The PDK used here is ASAP7 with modified .lib files: the timing, capacitance and power values were changed, while the .lef, .gds and wire RC files are unchanged. All results below are for the modified .lib, and differ from what the original PDK gives.

[src/rtl/tt_prog_loader.sv]
// rtl/tt_prog_loader.sv - serial framed program loader for the core's instruction memory
//
// Purpose: receives a framed bit stream (header N, N data bytes, checksum),
// writes the data bytes sequentially into instruction memory and holds the
// core until a frame has loaded with a matching checksum.
//
// Ports:
//   clk, rst_n        system clock, asynchronous active-low reset
//   ser_cs_n          frame select (active low), asynchronous to clk
//   ser_clk           serial bit clock, data sampled on its rising edge
//   ser_data          serial data, MSB first
//   mem_we            one-cycle instruction memory write strobe
//   mem_addr          write address
//   mem_wdata         write data
//   cpu_hold          1 = core must not fetch
//   load_done         last frame loaded and checksum matched
//   load_err          last frame failed (bad length, bad checksum, aborted)
//   byte_count        data bytes written in the current/last frame
module tt_prog_loader #(
    parameter int ADDR_WIDTH = 4,
    parameter int DATA_WIDTH = 8
) (
    input  logic                  clk,
    input  logic                  rst_n,
    input  logic                  ser_cs_n,
    input  logic                  ser_clk,
    input  logic                  ser_data,
    output logic                  mem_we,
    output logic [ADDR_WIDTH-1:0] mem_addr,
    output logic [DATA_WIDTH-1:0] mem_wdata,
    output logic                  cpu_hold,
    output logic                  load_done,
    output logic                  load_err,
    output logic [ADDR_WIDTH:0]   byte_count
);

    localparam int DEPTH = 2 ** ADDR_WIDTH;
    localparam logic [ADDR_WIDTH:0]   CNT_ONE = 1;
    localparam logic [ADDR_WIDTH-1:0] IDX_ONE = 1;
    localparam logic [2:0]            BIT_LAST = 3'd7;

    typedef enum logic [2:0] {
        S_IDLE, S_HEADER, S_DATA, S_CHECK, S_DONE, S_ERROR
    } state_t;

    state_t                state_q, state_d;
    logic                  cs_s1_q, cs_s1_d, cs_s2_q, cs_s2_d, cs_prev_q, cs_prev_d;
    logic                  sclk_s1_q, sclk_s1_d, sclk_s2_q, sclk_s2_d, sclk_prev_q, sclk_prev_d;
    logic                  sdat_s1_q, sdat_s1_d, sdat_s2_q, sdat_s2_d;
    logic [DATA_WIDTH-1:0] shift_q, shift_d;
    logic [2:0]            bit_cnt_q, bit_cnt_d;
    logic [ADDR_WIDTH:0]   n_q, n_d;
    logic [ADDR_WIDTH-1:0] index_q, index_d;
    logic [ADDR_WIDTH:0]   byte_count_q, byte_count_d;
    logic [DATA_WIDTH-1:0] sum_q, sum_d;
    logic                  mem_we_q, mem_we_d;
    logic [ADDR_WIDTH-1:0] mem_addr_q, mem_addr_d;
    logic [DATA_WIDTH-1:0] mem_wdata_q, mem_wdata_d;
    logic                  cpu_hold_q, cpu_hold_d;
    logic                  load_done_q, load_done_d;
    logic                  load_err_q, load_err_d;

    logic                  sclk_rise, cs_fall, cs_rise, byte_done, in_frame;
    logic [DATA_WIDTH-1:0] rx_byte;
    logic [ADDR_WIDTH:0]   bc_inc;

    always_comb begin
        sclk_rise = sclk_s2_q & ~sclk_prev_q;
        cs_fall   = ~cs_s2_q & cs_prev_q;
        cs_rise   = cs_s2_q & ~cs_prev_q;
        // Gating with the synchronised select makes an abort win over a
        // byte completing in the same cycle.
        byte_done = ~cs_s2_q & sclk_rise & (bit_cnt_q == BIT_LAST);
        rx_byte   = {shift_q[DATA_WIDTH-2:0], sdat_s2_q};
        bc_inc    = byte_count_q + CNT_ONE;
        in_frame  = (state_q == S_HEADER) || (state_q == S_DATA) || (state_q == S_CHECK);

        cs_s1_d     = ser_cs_n;
        cs_s2_d     = cs_s1_q;
        cs_prev_d   = cs_s2_q;
        sclk_s1_d   = ser_clk;
        sclk_s2_d   = sclk_s1_q;
        sclk_prev_d = sclk_s2_q;
        sdat_s1_d   = ser_data;
        sdat_s2_d   = sdat_s1_q;

        shift_d   = shift_q;
        bit_cnt_d = bit_cnt_q;
        if (cs_s2_q) begin
            shift_d   = '0;
            bit_cnt_d = '0;
        end else if (sclk_rise) begin
            shift_d   = rx_byte;
            bit_cnt_d = bit_cnt_q + 3'd1;
        end

        state_d      = state_q;
        n_d          = n_q;
        index_d      = index_q;
        byte_count_d = byte_count_q;
        sum_d        = sum_q;
        mem_we_d     = 1'b0;
        mem_addr_d   = mem_addr_q;
        mem_wdata_d  = mem_wdata_q;

        if (cs_fall) begin
            state_d      = S_HEADER;
            index_d      = '0;
            byte_count_d = '0;
            sum_d        = '0;
        end else if (cs_rise && in_frame) begin
            state_d = S_ERROR;
        end else if (byte_done) begin
            case (state_q)
                S_HEADER: begin
                    if ((rx_byte != '0) && (int'(rx_byte) <= DEPTH)) begin
                        n_d     = rx_byte[ADDR_WIDTH:0];
                        state_d = S_DATA;
                    end else begin
                        state_d = S_ERROR;
                    end
                end
                S_DATA: begin
                    mem_we_d     = 1'b1;
                    mem_addr_d   = index_q;
                    mem_wdata_d  = rx_byte;
                    byte_count_d = bc_inc;
                    sum_d        = sum_q + rx_byte;
                    // Index stops at N-1 so the address never wraps.
                    if (bc_inc == n_q) state_d = S_CHECK;
                    else               index_d = index_q + IDX_ONE;
                end
                S_CHECK: state_d = (rx_byte == sum_q) ? S_DONE : S_ERROR;
                default: ;
            endcase
        end

        cpu_hold_d  = (state_d != S_DONE);
        load_done_d = (state_d == S_DONE);
        load_err_d  = (state_d == S_ERROR);
    end

    always_ff @(posedge clk or negedge rst_n) begin
        if (!rst_n) begin
            state_q      <= S_IDLE;
            // Select synchronisers start at the idle (deselected) level so a
            // released reset with the line idle is not seen as a frame edge.
            cs_s1_q      <= 1'b1;
            cs_s2_q      <= 1'b1;
            cs_prev_q    <= 1'b1;
            sclk_s1_q    <= 1'b0;
            sclk_s2_q    <= 1'b0;
            sclk_prev_q  <= 1'b0;
            sdat_s1_q    <= 1'b0;
            sdat_s2_q    <= 1'b0;
            shift_q      <= '0;
            bit_cnt_q    <= '0;
            n_q          <= '0;
            index_q      <= '0;
            byte_count_q <= '0;
            sum_q        <= '0;
            mem_we_q     <= 1'b0;
            mem_addr_q   <= '0;
            mem_wdata_q  <= '0;
            cpu_hold_q   <= 1'b1;
            load_done_q  <= 1'b0;
            load_err_q   <= 1'b0;
        end else begin
            state_q      <= state_d;
            cs_s1_q      <= cs_s1_d;
            cs_s2_q      <= cs_s2_d;
            cs_prev_q    <= cs_prev_d;
            sclk_s1_q    <= sclk_s1_d;
            sclk_s2_q    <= sclk_s2_d;
            sclk_prev_q  <= sclk_prev_d;
            sdat_s1_q    <= sdat_s1_d;
            sdat_s2_q    <= sdat_s2_d;
            shift_q      <= shift_d;
            bit_cnt_q    <= bit_cnt_d;
            n_q          <= n_d;
            index_q      <= index_d;
            byte_count_q <= byte_count_d;
            sum_q        <= sum_d;
            mem_we_q     <= mem_we_d;
            mem_addr_q   <= mem_addr_d;
            mem_wdata_q  <= mem_wdata_d;
            cpu_hold_q   <= cpu_hold_d;
            load_done_q  <= load_done_d;
            load_err_q   <= load_err_d;
        end
    end

    assign mem_we     = mem_we_q;
    assign mem_addr   = mem_addr_q;
    assign mem_wdata  = mem_wdata_q;
    assign cpu_hold   = cpu_hold_q;
    assign load_done  = load_done_q;
    assign load_err   = load_err_q;
    assign byte_count = byte_count_q;

endmodule
[config.mk]
export PLATFORM = asap7
export DESIGN_NAME = tt_prog_loader
export DESIGN_NICKNAME = d
export VERILOG_FILES = /design/src/rtl/tt_prog_loader.sv
export SDC_FILE = /design/constraint.sdc
export NUM_CORES = 1
export LEC_CHECK = 0
export BUFFER_PORTS_ARGS = -buffer_cell BUFx2_ASAP7_75t_R
export CAP_MARGIN = 20
export CORE_ASPECT_RATIO = 0.9
export CORE_MARGIN = 1
export CORE_UTILIZATION = 39
export CORNER = TC
export CTS_BUF_LIST = BUFx4_ASAP7_75t_R BUFx8_ASAP7_75t_R
export CTS_CLUSTER_DIAMETER = 40
export DETAILED_ROUTE_END_ITERATION = 10
export PLACE_DENSITY = 0.58
export REMOVE_ABC_BUFFERS = 1
export SETUP_SLACK_MARGIN = 2.0
export SYNTH_ARGS = -nofsm -noshare
export SYNTH_HDL_FRONTEND = slang
export SYNTH_SLANG_ARGS = --single-unit
export TC_NLDM_LIB_FILES = /design/modified/asap7sc7p5t_AO_RVT_TT_nldm_211120.lib /design/modified/asap7sc7p5t_INVBUF_RVT_TT_nldm_220122.lib /design/modified/asap7sc7p5t_OA_RVT_TT_nldm_211120.lib /design/modified/asap7sc7p5t_SIMPLE_RVT_TT_nldm_211120.lib /design/modified/asap7sc7p5t_SEQ_RVT_TT_nldm_220123.lib
[constraint.sdc]
# times in ps, capacitances in fF
create_clock -name clk -period 614 [get_ports clk]
set_input_delay 61.4 -clock clk [delete_from_list [all_inputs] [get_ports clk]]
set_output_delay 61.4 -clock clk [all_outputs]
set_load 5 [all_outputs]
[asap7_excerpts/config.mk]
# Some lines of asap7/config.mk
# A value set with ?= is a default, which the design's own settings replace.
export DONT_USE_CELLS          = *x1p*_ASAP7* *xp*_ASAP7*
export DONT_USE_CELLS          += SDF* ICG*
export IO_PLACER_H             ?= M4
export IO_PLACER_V             ?= M5
export MIN_ROUTING_LAYER       ?= M2
export MIN_CLK_ROUTING_LAYER   ?= M4
export MAX_ROUTING_LAYER       ?= M7
[asap7_excerpts/tech.lef]
# Some lines of asap7/lef/asap7_tech_1x_201209.lef
LAYER M1
  TYPE ROUTING ;
  DIRECTION VERTICAL ;
  PITCH 0.036 ;
  WIDTH 0.018 ;
END M1
LAYER M2
  TYPE ROUTING ;
  DIRECTION HORIZONTAL ;
  WIDTH 0.018 ;
  PITCH 0.045 0.036 ;
END M2
LAYER M3
  TYPE ROUTING ;
  DIRECTION VERTICAL ;
  PITCH 0.036 ;
  WIDTH 0.018 ;
END M3
LAYER M4
  TYPE ROUTING ;
  DIRECTION HORIZONTAL ;
  PITCH 0.048 ;
  WIDTH 0.024 ;
END M4
LAYER M5
  TYPE ROUTING ;
  DIRECTION VERTICAL ;
  PITCH 0.048 ;
  WIDTH 0.024 ;
END M5
LAYER M6
  TYPE ROUTING ;
  DIRECTION HORIZONTAL ;
  PITCH 0.064 ;
  WIDTH 0.032 ;
END M6
LAYER M7
  TYPE ROUTING ;
  DIRECTION VERTICAL ;
  PITCH 0.064 ;
  WIDTH 0.032 ;
  TYPE ROUTING ;
  DIRECTION VERTICAL ;
END M7
# Some lines of asap7/lef/asap7sc7p5t_28_R_1x_220121a.lef
SITE asap7sc7p5t
  CLASS CORE ;
  SIZE 0.054 BY 0.270 ;
END asap7sc7p5t
[asap7_excerpts/setRC.tcl]
# Some lines of asap7/setRC.tcl
# kohm/um and fF/um, for estimates until the routed wires are extracted.
set_layer_rc -layer M2 -resistance 4.62311E-02 -capacitance 1.84542E-01
set_layer_rc -layer M3 -resistance 3.63251E-02 -capacitance 1.53955E-01
set_layer_rc -layer M4 -resistance 2.03083E-02 -capacitance 1.89434E-01
set_layer_rc -layer M5 -resistance 1.93005E-02 -capacitance 1.71593E-01
set_layer_rc -layer M6 -resistance 1.18619E-02 -capacitance 1.76146E-01
set_layer_rc -layer M7 -resistance 1.25311E-02 -capacitance 1.47030E-01
set_wire_rc -signal -resistance 3.23151E-02 -capacitance 1.73323E-01
set_wire_rc -clock -resistance 5.13971E-02 -capacitance 1.44549E-01
[asap7_excerpts/modified/cells.lib]
/* Modified .lib (not the original ASAP7 values) */
/* Excerpt of the modified library that the flow read. Cells: for some kinds of gate, the type with
   the most instances after synthesis of the first run. It also covers part of the worst setup path
   after synthesis of the first run. Delay tables are given for some arcs of that path, cut to the
   rows and columns near its slews and loads. Of an arc's conditions, only those that set its delay
   on the path are kept. The other tables are samples, cut to their first index points. Units and
   nominal conditions, the same in each file, are given once. Everything else is left out. */
/* /design/modified/asap7sc7p5t_AO_RVT_TT_nldm_211120.lib (modified) */
library (asap7sc7p5t_AO_RVT_TT_nldm_211120) {
  delay_model : table_lookup;
  capacitive_load_unit (1,ff);
  leakage_power_unit : "1pW";
  time_unit : "1ps";
  voltage_unit : "1V";
  nom_voltage : 0.7;
  lu_table_template (delay_template_7x7_x1) {
    variable_1 : input_net_transition;
    variable_2 : total_output_net_capacitance;
  }
  cell (AO21x1_ASAP7_75t_R) {
    area : 0.08748;
    leakage_power () {
      value : 50.9599;
    }
    pin (Y) {
      direction : output;
      function : "(A1 * A2) + (B)";
    }
    pin (A1) {
      direction : input;
      capacitance : 0.628308;
    }
    pin (A2) {
      direction : input;
      capacitance : 0.644123;
    }
    pin (B) {
      direction : input;
      capacitance : 0.644933;
    }
  }
  cell (AO21x2_ASAP7_75t_R) {
    area : 0.10206;
    pin (Y) {
      direction : output;
      function : "(A1 * A2) + (B)";
      timing () {
        related_pin : "B";
        timing_sense : positive_unate;
        timing_type : combinational;
        when : "(!A1 * A2)";
        cell_rise (delay_template_7x7_x1) {
          index_1 ("20, 40");
          index_2 ("1.44, 2.88");
          values ( \
            "23.3828, 27.0756", \
            "29.1225, 32.7838" \
          );
        }
      }
    }
    pin (A1) {
      direction : input;
      capacitance : 0.628663;
    }
    pin (A2) {
      direction : input;
      capacitance : 0.646134;
    }
    pin (B) {
      direction : input;
      capacitance : 0.646864;
    }
  }
}
/* /design/modified/asap7sc7p5t_INVBUF_RVT_TT_nldm_220122.lib (modified) */
library (asap7sc7p5t_INVBUF_RVT_TT_nldm_211120) {
  lu_table_template (delay_template_7x7_x1) {
    variable_1 : input_net_transition;
    variable_2 : total_output_net_capacitance;
  }
  cell (BUFx2_ASAP7_75t_R) {
    area : 0.0729;
    leakage_power () {
      value : 60.0274;
    }
    pin (Y) {
      direction : output;
      function : "A";
      timing () {
        related_pin : "A";
        timing_sense : positive_unate;
        timing_type : combinational;
        cell_rise (delay_template_7x7_x1) {
          index_1 ("5, 10, 20");
          index_2 ("1.44, 2.88, 5.76");
          values ( \
            "15.0824, 18.0353, 23.3565", \
            "16.6656, 19.5565, 24.9752", \
            "19.5428, 22.4532, 27.7509" \
          );
        }
      }
    }
    pin (A) {
      direction : input;
      capacitance : 0.609078;
    }
  }
  cell (INVx1_ASAP7_75t_R) {
    area : 0.04374;
    leakage_power () {
      value : 26.091;
    }
    pin (Y) {
      direction : output;
      function : "!A";
    }
    pin (A) {
      direction : input;
      capacitance : 0.818305;
    }
  }
  cell (INVx3_ASAP7_75t_R) {
    area : 0.0729;
    pin (Y) {
      direction : output;
      function : "!A";
      timing () {
        related_pin : "A";
        timing_sense : negative_unate;
        timing_type : combinational;
        cell_rise (delay_template_7x7_x1) {
          index_1 ("40, 80");
          index_2 ("5.76, 11.52, 23.04");
          values ( \
            "20.4199, 28.4251, 41.9155", \
            "27.7287, 38.849, 55.1406" \
          );
        }
      }
    }
    pin (A) {
      direction : input;
      capacitance : 2.33226;
    }
  }
}
/* /design/modified/asap7sc7p5t_OA_RVT_TT_nldm_211120.lib (modified) */
library (asap7sc7p5t_OA_RVT_TT_nldm_211120) {
  lu_table_template (delay_template_7x7_x1) {
    variable_1 : input_net_transition;
    variable_2 : total_output_net_capacitance;
  }
  power_lut_template (power_template_7x7_x1) {
    variable_1 : input_transition_time;
    variable_2 : total_output_net_capacitance;
  }
  cell (OA21x2_ASAP7_75t_R) {
    area : 0.10206;
    leakage_power () {
      value : 64.0159;
    }
    pin (Y) {
      direction : output;
      function : "(A1 * B) + (A2 * B)";
      timing () {
        related_pin : "A1";
        timing_sense : positive_unate;
        timing_type : combinational;
        cell_rise (delay_template_7x7_x1) {
          index_1 ("5, 10");
          index_2 ("1.44, 2.88");
          values ( \
            "18.9314, 22.2414", \
            "20.2964, 23.6042" \
          );
        }
      }
      internal_power () {
        related_pin : "B";
        when : "(!A1 * A2)";
        rise_power (power_template_7x7_x1) {
          index_1 ("5, 10, 20");
          index_2 ("1.44, 2.88");
          values ( \
            "0.229987, 0.241101", \
            "0.225084, 0.235863", \
            "0.219543, 0.224533" \
          );
        }
      }
    }
    pin (A1) {
      direction : input;
      capacitance : 0.682261;
    }
    pin (A2) {
      direction : input;
      capacitance : 0.719416;
    }
    pin (B) {
      direction : input;
      capacitance : 0.704364;
    }
  }
}
/* /design/modified/asap7sc7p5t_SIMPLE_RVT_TT_nldm_211120.lib (modified) */
library (asap7sc7p5t_SIMPLE_RVT_TT_nldm_211120) {
  lu_table_template (delay_template_7x7_x1) {
    variable_1 : input_net_transition;
    variable_2 : total_output_net_capacitance;
  }
  power_lut_template (power_template_7x7_x1) {
    variable_1 : input_transition_time;
    variable_2 : total_output_net_capacitance;
  }
  cell (AND3x1_ASAP7_75t_R) {
    area : 0.08748;
    leakage_power () {
      value : 44.3344;
    }
    pin (Y) {
      direction : output;
      function : "(A * B * C)";
      timing () {
        related_pin : "C";
        timing_sense : positive_unate;
        timing_type : combinational;
        cell_rise (delay_template_7x7_x1) {
          index_1 ("10, 20, 40, 80");
          index_2 ("0.72, 1.44");
          values ( \
            "39.0979, 45.123", \
            "41.9176, 47.927", \
            "46.5897, 52.7465", \
            "53.7453, 60.0313" \
          );
        }
      }
    }
    pin (A) {
      direction : input;
      capacitance : 0.796169;
    }
    pin (B) {
      direction : input;
      capacitance : 0.74657;
    }
    pin (C) {
      direction : input;
      capacitance : 0.745591;
    }
  }
  cell (FAx1_ASAP7_75t_R) {
    area : 0.20412;
    leakage_power () {
      value : 101.851;
    }
    pin (CON) {
      direction : output;
      function : "(!A * !B) + (!A * !CI) + (!B * !CI)";
      timing () {
        related_pin : "A";
        timing_sense : negative_unate;
        timing_type : combinational;
        cell_rise (delay_template_7x7_x1) {
          index_1 ("5, 10");
          index_2 ("0.72, 1.44, 2.88");
          values ( \
            "28.5611, 36.9393, 53.6043", \
            "30.9401, 39.3984, 56.0429" \
          );
        }
      }
    }
    pin (SN) {
      direction : output;
      function : "(A * B * !CI) + (A * !B * CI) + (!A * B * CI) + (!A * !B * !CI)";
    }
    pin (A) {
      direction : input;
      capacitance : 2.53947;
    }
    pin (B) {
      direction : input;
      capacitance : 2.77543;
    }
    pin (CI) {
      direction : input;
      capacitance : 2.0773;
    }
  }
  cell (NAND2x1_ASAP7_75t_R) {
    area : 0.08748;
    leakage_power () {
      value : 43.793;
    }
    pin (Y) {
      direction : output;
      function : "(!A) + (!B)";
      internal_power () {
        related_pin : "B";
        rise_power (power_template_7x7_x1) {
          index_1 ("5, 10");
          index_2 ("0.72, 1.44");
          values ( \
            "0.269514, 0.280235", \
            "0.258911, 0.267311" \
          );
        }
      }
    }
    pin (A) {
      direction : input;
      capacitance : 1.30704;
    }
    pin (B) {
      direction : input;
      capacitance : 1.30724;
    }
  }
  cell (NAND2x2_ASAP7_75t_R) {
    area : 0.1458;
    pin (Y) {
      direction : output;
      function : "(!A) + (!B)";
      timing () {
        related_pin : "B";
        timing_sense : negative_unate;
        timing_type : combinational;
        cell_fall (delay_template_7x7_x1) {
          index_1 ("20, 40, 80, 160");
          index_2 ("2.88, 5.76, 11.52");
          values ( \
            "20.8411, 28.0735, 40.9465", \
            "26.7941, 36.6407, 51.6965", \
            "33.8542, 47.3054, 68.017", \
            "42.2118, 60.7675, 88.902" \
          );
        }
      }
    }
    pin (A) {
      direction : input;
      capacitance : 2.53711;
    }
    pin (B) {
      direction : input;
      capacitance : 2.69217;
    }
  }
  cell (NOR2x1_ASAP7_75t_R) {
    area : 0.08748;
    leakage_power () {
      value : 35.287;
    }
    pin (Y) {
      direction : output;
      function : "(!A * !B)";
    }
    pin (A) {
      direction : input;
      capacitance : 1.48201;
    }
    pin (B) {
      direction : input;
      capacitance : 1.50543;
    }
  }
  cell (NOR2x2_ASAP7_75t_R) {
    area : 0.1458;
    pin (Y) {
      direction : output;
      function : "(!A * !B)";
      timing () {
        related_pin : "A";
        timing_sense : negative_unate;
        timing_type : combinational;
        cell_rise (delay_template_7x7_x1) {
          index_1 ("20, 40");
          index_2 ("5.76, 11.52");
          values ( \
            "30.3518, 45.7587", \
            "36.986, 53.0014" \
          );
        }
      }
    }
    pin (A) {
      direction : input;
      capacitance : 2.85757;
    }
    pin (B) {
      direction : input;
      capacitance : 3.03523;
    }
  }
  cell (OR3x1_ASAP7_75t_R) {
    area : 0.08748;
    leakage_power () {
      value : 38.5267;
    }
    pin (Y) {
      direction : output;
      function : "(A) + (B) + (C)";
    }
    pin (A) {
      direction : input;
      capacitance : 0.733471;
    }
    pin (B) {
      direction : input;
      capacitance : 0.685797;
    }
    pin (C) {
      direction : input;
      capacitance : 0.686152;
    }
  }
  cell (OR3x2_ASAP7_75t_R) {
    area : 0.10206;
    pin (Y) {
      direction : output;
      function : "(A) + (B) + (C)";
      timing () {
        related_pin : "B";
        timing_sense : positive_unate;
        timing_type : combinational;
        cell_fall (delay_template_7x7_x1) {
          index_1 ("40, 80");
          index_2 ("1.44, 2.88, 5.76");
          values ( \
            "60.1837, 65.9788, 75.3151", \
            "71.5777, 77.6724, 87.2935" \
          );
        }
      }
    }
    pin (A) {
      direction : input;
      capacitance : 0.73341;
    }
    pin (B) {
      direction : input;
      capacitance : 0.683379;
    }
    pin (C) {
      direction : input;
      capacitance : 0.719783;
    }
  }
  cell (TIEHIx1_ASAP7_75t_R) {
    area : 0.04374;
    leakage_power () {
      value : 0.324428;
    }
    pin (H) {
      direction : output;
      function : "1";
    }
  }
  cell (XOR2x2_ASAP7_75t_R) {
    area : 0.16038;
    leakage_power () {
      value : 83.7532;
    }
    pin (Y) {
      direction : output;
      function : "(A * !B) + (!A * B)";
      timing () {
        related_pin : "A";
        timing_sense : positive_unate;
        timing_type : combinational;
        when : "!B";
        cell_rise (delay_template_7x7_x1) {
          index_1 ("5, 10, 20");
          index_2 ("1.44, 2.88");
          values ( \
            "26.8769, 31.4351", \
            "28.2844, 32.8394", \
            "30.8941, 35.428" \
          );
        }
      }
    }
    pin (A) {
      direction : input;
      capacitance : 1.25234;
    }
    pin (B) {
      direction : input;
      capacitance : 1.32196;
    }
  }
}
/* /design/modified/asap7sc7p5t_SEQ_RVT_TT_nldm_220123.lib (modified) */
library (asap7sc7p5t_SEQ_RVT_TT_nldm_220123) {
  lu_table_template (delay_template_7x7) {
    variable_1 : input_net_transition;
    variable_2 : total_output_net_capacitance;
  }
  power_lut_template (passive_power_template_7x1) {
    variable_1 : input_transition_time;
  }
  cell (DFFASRHQNx1_ASAP7_75t_R) {
    area : 0.37908;
    leakage_power () {
      value : 109.651;
    }
    pin (QN) {
      direction : output;
      function : "IQN";
      timing () {
        related_pin : "CLK";
        timing_sense : non_unate;
        timing_type : rising_edge;
        cell_fall (delay_template_7x7) {
          index_1 ("5, 10");
          index_2 ("2.88, 5.76, 11.52");
          values ( \
            "93.4304, 112.097, 142.141", \
            "95.8341, 114.501, 144.552" \
          );
        }
      }
    }
    pin (CLK) {
      direction : input;
      capacitance : 0.541592;
      internal_power () {
        when : "(!D * !RESETN * !SETN * !QN)";
        rise_power (passive_power_template_7x1) {
          index_1 ("5, 10, 20");
          values ( \
            "0.365809, 0.361828, 0.355142" \
          );
        }
      }
    }
    pin (D) {
      direction : input;
      capacitance : 0.657164;
    }
    pin (RESETN) {
      direction : input;
      capacitance : 0.865554;
    }
    pin (SETN) {
      direction : input;
      capacitance : 1.26296;
    }
    ff (IQN,IQNN) {
      clear : "!SETN";
      clocked_on : "CLK";
      next_state : "!D";
      preset : "!RESETN";
    }
  }
}
# results with the modified .lib
# ---- Use of the excerpt's cells after synthesis of the first run
# lib_cell n total_area_um2
set synth_cell_usage {}
lappend synth_cell_usage {DFFASRHQNx1 59 22.366}
lappend synth_cell_usage {INVx1 51 2.231}
lappend synth_cell_usage {NAND2x1 26 2.274}
lappend synth_cell_usage {OA21x2 24 2.449}
lappend synth_cell_usage {AO21x1 19 1.662}
lappend synth_cell_usage {OR3x1 12 1.050}
lappend synth_cell_usage {BUFx2 12 0.875}
lappend synth_cell_usage {XOR2x2 11 1.764}
lappend synth_cell_usage {AND3x1 9 0.787}
lappend synth_cell_usage {NOR2x1 4 0.350}
lappend synth_cell_usage {FAx1 3 0.612}
lappend synth_cell_usage {NOR2x2 2 0.292}
lappend synth_cell_usage {NAND2x2 1 0.146}
lappend synth_cell_usage {AO21x2 1 0.102}
lappend synth_cell_usage {OR3x2 1 0.102}
lappend synth_cell_usage {INVx3 1 0.073}
lappend synth_cell_usage {TIEHIx1 1 0.044}
lappend synth_cell_usage {{other types (23)} 80 10.002}
lappend synth_cell_usage {total 317 47.181}

# ---- Cell delays on the worst setup path before layout of the first run
# Ideal clock, no wire load.
dict set report synth_path_start {
  kind {flip-flop to flip-flop}
  launch_clk_at_ps 0.0
}
# lib_cell arc edge_in_out in_slew_ps load_fF cell_delay_ps t_out_ps
set synth_arcs {}
lappend synth_arcs {DFFASRHQNx1 {CLK -> QN} {rise -> fall} 0.0 4.95 104.5 104.5}
lappend synth_arcs {OR4x1 {D -> Y} {fall -> fall} 71.3 3.28 83.6 188.1}
lappend synth_arcs {OR3x2 {B -> Y} {fall -> fall} 45.3 4.77 73.7 261.7}
lappend synth_arcs {NOR2x2 {A -> Y} {fall -> rise} 37.0 6.82 38.9 300.6}
lappend synth_arcs {NAND2x2 {B -> Y} {rise -> fall} 61.2 9.44 53.8 354.5}
lappend synth_arcs {INVx3 {A -> Y} {fall -> rise} 73.5 6.47 27.8 382.3}
lappend synth_arcs {AND3x1 {C -> Y} {rise -> rise} 32.5 0.64 44.1 426.5}
lappend synth_arcs {AO21x2 {B -> Y} {rise -> rise} 21.9 0.66 21.9 448.4}
dict set report synth_path_end {
  t_arrival_ps 448.4
  required_time_ps 586.3
  slack_ps 137.9
}

# results with the modified .lib
==> results of run 1 <==
==> routing by layer <==
metal  share of wire [%]  vias to the layer above  track usage [%]
M4                   8.2                       20            2.546
M3                    48                      145            12.16
M2                    41                     1708            14.10
M5                   2.0                        0            1.919
M1                     -                     1158                -
M7                     0                        -                0
M6                     0                        0                0
==> layout make-up <==
class                   count  area [sq um]  share of cell area (%)
well taps                  76         2.216                   4.052
clock buffers              11         1.196                   2.186
inverters                  53         2.362                   4.319
clock inverters             3        0.1895                  0.3466
repair buffers             38         2.916                   5.332
multi-input cells         186         20.86                   38.15
flip-flops and latches     59         22.37                   40.90
tie cells                  59         2.581                   4.719
==> registers in the layout, indices dropped and copies added (netlist names), 3 cells and up <==
signal,cells
state_q,3
mem_wdata,8
sum_q,8
mem_addr,4
bit_cnt_q,3
n_q,5
shift_q,7
index_q,4
byte_count,5
==> per-stage QoR <==
step	utilization, %	instances	total power [mW]
after floorplan	-	357	0.1240
after global placement	44.77	468	0.1302
after detailed placement	44.77	468	0.1304
after CTS	46.13	485	0.2065
after global routing	46.13	485	0.2111
final	46.13	485	0.2044
==> power by group <==
group / switching (mW) / internal (mW) / leakage [nW]
sequential: 0.00276 / 0.0978 / 3.38
clock: 0.0445 / 0.0318 / 0.722
combinational: 0.0162 / 0.0112 / 12.5
==> Yosys cell counts (all sizes together), types with 7 or more instances <==
cell type	number
AND2	7
OA211	9
OA21	24
AO32	7
NAND2	27
BUF	18
AND3	9
AO21	20
OAI21	7
OR3	13
XOR2	11
OR2	11
INV	53
DFFASRHQN	59
==> how the worst max path moves through the flow <==
| stage | startpoint | end | slack, ps | cells after the start |
|---|---|---|---|---|
| final | sclk_prev_d | n_q[1] | 74 | 6 |
| after global routing | sclk_prev_d | n_q[1] | 59 | 6 |
| after CTS | sclk_prev_d | n_q[1] | 77 | 6 |
| after detailed placement | sclk_prev_d | n_q[1] | 78 | 6 |
| after global placement | sclk_prev_d | n_q[0] | 87 | 6 |
| after floorplan | sclk_prev_d | byte_count[1] | 87 | 7 |
==> cells in the final DEF, fill, tap and decap left out, types with 9 or more instances in the layout <==
master / Yosys / routed
DFFASRHQNx1: 59 / 59
AO21x1: 19 / 19
TIEHIx1: 1 / 59
OR3x1: 12 / 12
OA21x2: 24 / 24
OA211x2: 9 / 9
BUFx3: 3 / 10
NAND2x1: 26 / 26
XOR2x2: 11 / 11
OR2x2: 11 / 11
INVx1: 51 / 51
BUFx2: 12 / 28
BUFx4: 0 / 10
AND3x1: 9 / 9
==> repair_timing <==
item                       in CTS  in global routing
hold buffers                    3                  0
setup endpoints to repair       0                  0
hold endpoints to repair        3                  0
==> kinds of logic (layout without fill, tap and decap cells) <==
group	Yosys count	in the layout	synth area share, %
AOI/OAI and AO/OA	81	81	19.84
xor gates and xnor gates	17	17	5.779
adders and majority gates	5	5	1.854
buffers and inverters	71	105	8.282
DFF	59	59	47.40
other	1	59	0.09271
and+or+nand+nor	83	83	16.75
==> critical path: stages, from the launching register on <==
cell,delay (ps)
DFFASRHQNx1,116
OR4x1,87
OR3x2,77
OR2x2,57
OR3x1,102
NAND2x1,49
OA21x2,27
==> impl_metrics.env, run 1 <==
export IMPL_p_per_area_nw_per_um2=3737
export IMPL_grt_util_all_layers_pct=6.238
export IMPL_first_pass_iters=3
export IMPL_r2r_end="n_q[1]"
export IMPL_m4_length_microns=66
export IMPL_num_io_pins=26
export IMPL_synth_top_area_cell="DFFASRHQNx1"
export IMPL_diodes=0
export IMPL_nets=414
export IMPL_die_width_microns=13.59
export IMPL_placementRows=38
export IMPL_vias_per_cell=6.249
export IMPL_grt_max_degree=32
export IMPL_clock_sinks=59
export IMPL_hold_path_class="in -> async"
export IMPL_postSynthCellCount=317
export IMPL_start_util_pct=39.79
export IMPL_drc=0
export IMPL_ff2ff_path_depth=6
export IMPL_worstPathArrival_ps=573
export IMPL_maxCapViolations=0
export IMPL_hpwlAfterDp_microns=572
export IMPL_syn_area_sq_um=47.18
export IMPL_clk_pin_slew_ps=19
export IMPL_drt_total_wl_microns=803
export IMPL_postCtsSetupBuffers=0
export IMPL_htree_levels=3
export IMPL_fin_crit_ps=540.1
export IMPL_synthArstFlopShare_pct=100.0
export IMPL_fin_crit_sh_pct=87.97
export IMPL_cts_tree="done"
export IMPL_yosys_warnings=1
export IMPL_worst_pin_slew_ps=151.4
export IMPL_power_leakage_nw=16.55
export IMPL_wirelength_m2_microns=330
export IMPL_max_slew_margin_rel_pct=52.68
export IMPL_max_freq_ghz=1.851
export IMPL_ff2ff_setup_slack_ps=74
export IMPL_worstSetupPathType="reg -> reg"
export IMPL_fin_area_sq_um=54.69
export IMPL_setup_viol=0
export IMPL_cts_root_buf="BUFx4"
export IMPL_core_sq_um=118.6
export IMPL_place_gp_congestion=0.5301
export IMPL_fin_tns_setup_ps=0
export IMPL_cp_max_fo=10
export IMPL_clk_latency_ps=55
export IMPL_wl_per_cell_microns=1.656
export IMPL_ys_types=40
export IMPL_rsz0062_at_grt="false"
export IMPL_synthTopCellsByArea="DFFASRHQNx1 47%, OA21x2 5.2%, NAND2x1 4.8%"
export IMPL_grt_pass1_wl_microns=1316
export IMPL_n_fill_cell=620
export IMPL_drv_slew=0
export IMPL_cts_resized=0
export IMPL_io_buffers=25
export IMPL_grt_pass1_vias=2760
export IMPL_die_height_microns=12.43
export IMPL_placed_area_sq_um=53.09
export IMPL_grt_overflow=0
export IMPL_routed_via_count=3031
export IMPL_avgSynthCellArea_sq_um=0.1488
export IMPL_status="finished clean"
export IMPL_cp_required_ps=647
export IMPL_ys_flop_type="DFFASRHQNx1"
export IMPL_dieArea_sq_um=169.0
export IMPL_holdWs_ps=7.906
export IMPL_setup_ws_ps=73.89
export IMPL_ir_drop_mv=1.128
export IMPL_drt_iter0_markers=86
export IMPL_synthDominantCellAreaShare_pct=47.40
export IMPL_clock_path_buffers=2
export IMPL_cts_made_buffers=9
export IMPL_r2r_start="sclk_prev_d"
export IMPL_fin_skew_ps=3.886
export IMPL_m3_length_microns=389
export IMPL_post_place_ws_ps=78.44
export IMPL_ys_ff_latch=59
export IMPL_ys_seq_area_share_pct=47.40
export IMPL_finalHoldViolCount=0
export IMPL_startpoint_type="flop"
export IMPL_drtAntennaViolNets=0
export IMPL_syn2layout_area_growth_pct=15.91
export IMPL_layout_drive_gt1_share_pct=33.01
export IMPL_endpoint_kind="flop"
No activity file was read; power rests on OpenSTA's default activity.
==> inputs of run 2 (changes only) <==
Settings changed: CORE_ASPECT_RATIO 0.9 to 1.25, CORE_UTILIZATION 39 to 35, PLACE_DENSITY 0.58 to 0.53.
# results with the modified .lib
==> run 2 against run 1 <==
Non-clock buffer count is 1 higher. Hold slack better by 4.1 ps. First-iteration DRC count is 30% higher. Final cell count is 4.1% higher. Routed wire length is 6.7% higher. Critical path type unchanged. Sequential share of layout area is 0.57 points lower. Critical path depth stayed put. Critical endpoint unchanged. Count of clock-buffer cells in the layout stayed put. Combinational power hardly changed.
==> impl_metrics.env, run 2 (synthesized netlist as in run 1, its figures left out) <==
export IMPL_core_sq_um=130.9
export IMPL_fin_util_pct=42.38
export IMPL_start_util_pct=36.05
export IMPL_dieArea_sq_um=185.5
export IMPL_setup_ws_ps=74.37
export IMPL_cp_max_fo=10
export IMPL_rsz0062_at_grt="false"
export IMPL_wl_per_cell_microns=1.697
export IMPL_power_leakage_nw=16.75
export IMPL_cts_resized=0
export IMPL_grt_util_all_layers_pct=5.989
export IMPL_worstPathArrival_ps=570
export IMPL_crit_chain="OR4x1, OR3x2, OR2x2, OR3x1, NAND2x1, OA21x2"
export IMPL_p_per_area_nw_per_um2=3809
export IMPL_holdWs_ps=11.99
export IMPL_vias_per_cell=5.947
export IMPL_cts_root_buf="BUFx4"
export IMPL_syn2layout_area_growth_pct=17.55
export IMPL_crit_buf_inv=0
export IMPL_grt_pass1_wl_microns=1396
export IMPL_worst_path_largest_cell_delay_ps=117
export IMPL_startpoint_type="flop"
export IMPL_critPathSlowestCell="DFFASRHQNx1"
export IMPL_stdcell_count=505
export IMPL_clk_latency_ps=55
export IMPL_drtAntennaViolNets=0
export IMPL_placementRows=47
export IMPL_hpwlAfterDp_microns=610
export IMPL_cp_required_ps=645
export IMPL_diodes=0
export IMPL_max_freq_ghz=1.853
export IMPL_fin_tns_setup_ps=0
export IMPL_p_total_mw=0.2113
export IMPL_first_pass_iters=3
export IMPL_fin_area_sq_um=55.46
export IMPL_endpoint_kind="flop"
export IMPL_placedCellCount=487
export IMPL_htree_levels=3
export IMPL_clock_sinks=59
export IMPL_n_fill_cell=703
export IMPL_ir_drop_mv=1.255
export IMPL_nets=415
export IMPL_cts_tree="done"
export IMPL_die_width_microns=12.38
export IMPL_fin_crit_sh_pct=87.89
export IMPL_clock_path_buffers=2
export IMPL_drv_slew=0
export IMPL_drt_total_wl_microns=857
export IMPL_worstSetupPathType="reg -> reg"
export IMPL_die_height_microns=14.98
export IMPL_grt_max_degree=40
export IMPL_crit_family="simple AND/OR/NAND/NOR gates"
export IMPL_fin_skew_ps=3.866
export IMPL_grt_overflow=0
export IMPL_layout_drive_gt1_share_pct=33.33
export IMPL_routed_via_count=3003
export IMPL_num_io_pins=26
export IMPL_max_slew_margin_rel_pct=41.12
export IMPL_drt_iter0_markers=112
export IMPL_hold_path_class="in -> reg"
export IMPL_post_place_ws_ps=78.71
export IMPL_place_gp_congestion=0.5160
export IMPL_maxCapViolations=0
export IMPL_status="finished clean"
export IMPL_setup_viol=0
export IMPL_cts_made_buffers=9
export IMPL_finalHoldViolCount=0
export IMPL_layout_common_cells="59 x DFFASRHQNx1, 59 x TIEHIx1, 51 x INVx1, 28 x BUFx2, 26 x NAND2x1"
export IMPL_drc=0
export IMPL_worst_pin_slew_ps=188.4
export IMPL_clk_pin_slew_ps=20
export IMPL_grt_pass1_vias=2812
export IMPL_placed_area_sq_um=53.70
export IMPL_io_buffers=25
export IMPL_fin_crit_ps=539.6
## run 2: cell count changes in the layout (fill, tap and decap cells not counted), sizes merged
cell	before	now
BUF	49	50
INV	56	57
## run 2: final cells by class
cell class	count	area (sq um)	share of cell area [%]
Clock inverter	4	0.2770	0.4995
Sequential cell	59	22.37	40.33
Tie cell	59	2.581	4.653
Multi-Input combinational cell	186	20.86	37.62
Clock buffer	11	1.268	2.287
Timing Repair Buffer	39	3.003	5.415
Inverter	53	2.362	4.259
Tap cell	94	2.741	4.942
## run 2: what timing repair did
action	in CTS	in global routing
hold buffers	3	0
endpoints found under the hold margin	3	0
setup buffers	0	0
## run 2: metal layers
layer,track usage [%],wire length [microns],up-vias
M7,0,0,-
M5,2.395,27,0
M2,13.40,337,1705
M4,1.548,47,30
M6,0,0,0
M3,11.98,444,107
M1,-,-,1161
## run 2: report_power, final
part	internal (mW)	switching (mW)	total (mW)
clock	0.0352	0.0479	0.0832
sequential	0.0977	0.00281	0.101
combinational	0.0112	0.0163	0.0276
## run 2: path summary, 6_finish.rpt
| path | slack [ps] | to | start | cells past startpoint |
|---|---|---|---|---|
| min in group asynchronous | 16 | byte_count[0] | rst_n | 1 |
| max in group asynchronous | 447 | cpu_hold | rst_n | 2 |
| max | 74 | n_q[1] | sclk_prev_d | 6 |
| min reg2reg | 63 | sclk_prev_d | sclk_s1_q | 1 |
| max reg2reg | 74 | n_q[1] | sclk_prev_d | 6 |
| min | 12 | sdat_s1_q | ser_data | 2 |
==> inputs of run 3 (changes only) <==
Settings changed: ABC_AREA from default to 1.
# results with the modified .lib
==> run 3 against run 2 <==
Via count fell by 2.9%. Register-to-register slack improved by 44 ps. Sequential power up 5%. Global-route usage shrank 0.52 points. Critical endpoint unchanged. Largest cell class unchanged. Clock skew shrank 0.13 ps. Combinational power rose by 6%.
==> impl_metrics.env, run 3 <==
export IMPL_io_buffers=25
export IMPL_maxCapViolations=0
export IMPL_crit_family="simple AND/OR/NAND/NOR gates"
export IMPL_fin_skew_ps=3.736
export IMPL_holdWs_ps=6.778
export IMPL_critPathLaunch="shift_q[0]"
export IMPL_cts_root_buf="BUFx4"
export IMPL_placed_area_sq_um=54.62
export IMPL_cp_required_ps=640
export IMPL_cts_made_buffers=9
export IMPL_fin_crit_sh_pct=80.76
export IMPL_die_width_microns=12.48
export IMPL_num_io_pins=26
export IMPL_rsz0062_at_grt="false"
export IMPL_power_leakage_nw=16.29
export IMPL_hold_path_class="in -> async"
export IMPL_ys_seq_area_share_pct=46.53
export IMPL_syn2layout_area_growth_pct=17.38
export IMPL_fin_crit_ps=495.9
export IMPL_p_int_mw=0.1464
export IMPL_max_freq_ghz=2.017
export IMPL_drt_iter0_markers=49
export IMPL_cts_tree="done"
export IMPL_syn_area_sq_um=48.07
export IMPL_grt_util_all_layers_pct=5.473
export IMPL_ys_flop_type="DFFASRHQNx1"
export IMPL_r2r_end="n_q[1]"
export IMPL_wl_per_cell_microns=1.476
export IMPL_status="finished clean"
export IMPL_synthTopCellsByArea="DFFASRHQNx1 47%, OAI21x1 7.8%, NOR2x1 7.6%"
export IMPL_place_gp_congestion=0.5327
export IMPL_yosysMostFrequentCell="INVx1"
export IMPL_p_per_area_nw_per_um2=3869
export IMPL_crit_chain="NAND2x1, NOR2x1, AND2x2, OAI21x1, OR3x1, NAND2x1, OAI21x1"
export IMPL_m4_length_microns=37
export IMPL_ff2ff_setup_slack_ps=118
export IMPL_critPathSlowestCell="DFFASRHQNx1"
export IMPL_ys_ff_latch=59
export IMPL_postSynthCellCount=336
export IMPL_clock_path_buffers=2
export IMPL_clock_sinks=59
export IMPL_layout_commonest_cell="INVx1"
export IMPL_worstPathArrival_ps=522
export IMPL_htree_levels=3
export IMPL_max_slew_margin_rel_pct=44.95
export IMPL_p_comb_share_pct=13.4
export IMPL_grt_max_degree=37
export IMPL_cp_max_fo=10
export IMPL_worst_pin_slew_ps=176.2
export IMPL_placedCellCount=508
export IMPL_ys_types=33
export IMPL_fin_area_sq_um=56.42
export IMPL_crit_buf_inv=0
export IMPL_vias_per_cell=5.535
export IMPL_first_pass_iters=2
export IMPL_die_height_microns=15.10
export IMPL_layout_drive_gt1_share_pct=20.88
export IMPL_finalHoldViolCount=0
export IMPL_switching_share_pct=32.93
export IMPL_setup_viol=0
export IMPL_endpoint_kind="flop"
export IMPL_r2r_start="shift_q[0]"
export IMPL_core_sq_um=135.1
export IMPL_clk_pin_slew_ps=20
export IMPL_dieArea_sq_um=188.5
export IMPL_startpoint_type="flop"
export IMPL_yosys_warnings=1
export IMPL_seq_power_share_pct=48.5
export IMPL_stdcell_count=527
export IMPL_setup_ws_ps=118.2
export IMPL_worstSetupPathType="reg -> reg"
export IMPL_postCtsSetupBuffers=0
export IMPL_worst_path_largest_cell_delay_ps=132
export IMPL_grt_pass1_vias=2809
export IMPL_layout_common_cells="68 x INVx1, 59 x DFFASRHQNx1, 59 x TIEHIx1, 42 x NOR2x1, 32 x OAI21x1"
export IMPL_synthArstFlopShare_pct=100.0
export IMPL_placementRows=48
export IMPL_topRoutingLayerUsed="M5"
export IMPL_avgSynthCellArea_sq_um=0.1431
export IMPL_hpwlAfterDp_microns=579.9
export IMPL_fin_tns_setup_ps=0
export IMPL_ff2ff_path_depth=7
export IMPL_nets=434
export IMPL_m3_length_microns=408
export IMPL_p_total_mw=0.2183
export IMPL_grt_overflow=0
export IMPL_p_clk_share_pct=38.1
export IMPL_wirelength_m2_microns=309
export IMPL_drtAntennaViolNets=0
export IMPL_synth_top_area_cell="DFFASRHQNx1"
export IMPL_diodes=0
export IMPL_grt_pass1_wl_microns=1302
export IMPL_p_switching_mw=0.07190
export IMPL_drc=0
export IMPL_routed_via_count=2917
export IMPL_post_place_ws_ps=117.8
export IMPL_clk_latency_ps=55
export IMPL_start_util_pct=35.59
export IMPL_ir_drop_mv=1.476
export IMPL_drt_total_wl_microns=778
export IMPL_drv_slew=0
export IMPL_ys_top_cells_by_count="68 x INVx1, 59 x DFFASRHQNx1, 42 x NOR2x1"
export IMPL_synthDominantCellAreaShare_pct=46.53
export IMPL_fin_util_pct=41.77
## run 3: cell types whose count changed in the layout (fill, tap and decap cells not counted), sizes merged, moves of 8 or more
cell,before,now
OAI21,7,32
BUF,50,42
NOR2,6,44
OA211,9,1
INV,57,77
OR2,11,1
AO22,0,18
OA21,24,8
## run 3: kinds of logic (layout without fill, tap and decap cells)
| group | after synthesis | in the layout | share of synthesized area [%] |
|---|---|---|---|
| compound gates | 86 | 86 | 20.44 |
| simple gates | 85 | 85 | 16.56 |
| buf+inv | 82 | 119 | 8.493 |
| other cells | 1 | 59 | 0.09099 |
| flops | 59 | 59 | 46.53 |
| xor+xnor | 19 | 19 | 6.339 |
| fa+ha+maj | 4 | 4 | 1.547 |
## run 3: area by class of cell
type / count / area (sq um)
Inverter: 72 / 3.208
Timing Repair Buffer: 31 / 2.304
Fill cell: 719 / 78.64
Tap cell: 96 / 2.799
Multi-Input combinational cell: 194 / 21.58
Clock buffer: 11 / 1.268
Tie cell: 59 / 2.581
Clock inverter: 5 / 0.3208
Sequential cell: 59 / 22.37
## run 3: what timing repair did
item                                    CTS  global route
endpoints found under the setup margin    0             0
resized for setup                         0             0
hold endpoints to repair                  3             0
hold buffers                              3             0
## run 3: per-layer routing
metal  GRT usage (%)  vias up
M1                 -     1174
M2             11.29     1647
M3             11.48       73
M4             1.708       23
M5             2.167        0
M6                 0        0
M7                 0        -
## run 3: worst max-delay path by stage
stage / cells past startpoint / to
after floorplan: 5 / mem_addr[3]
after CTS: 7 / n_q[1]
after global routing: 7 / n_q[1]
after detailed placement: 7 / n_q[1]
final: 7 / n_q[1]
after global placement: 7 / n_q[1]
## run 3: power by group through the flow
stage | Sequential [mW] | Combinational (mW) | Clock [mW]
floorplan | 0.108 | 0.0240 | 0
CTS | 0.106 | 0.0295 | 0.0855
global route | 0.106 | 0.0310 | 0.0893
global placement | 0.109 | 0.0291 | 0
finish | 0.106 | 0.0293 | 0.0832
detailed placement | 0.109 | 0.0291 | 0
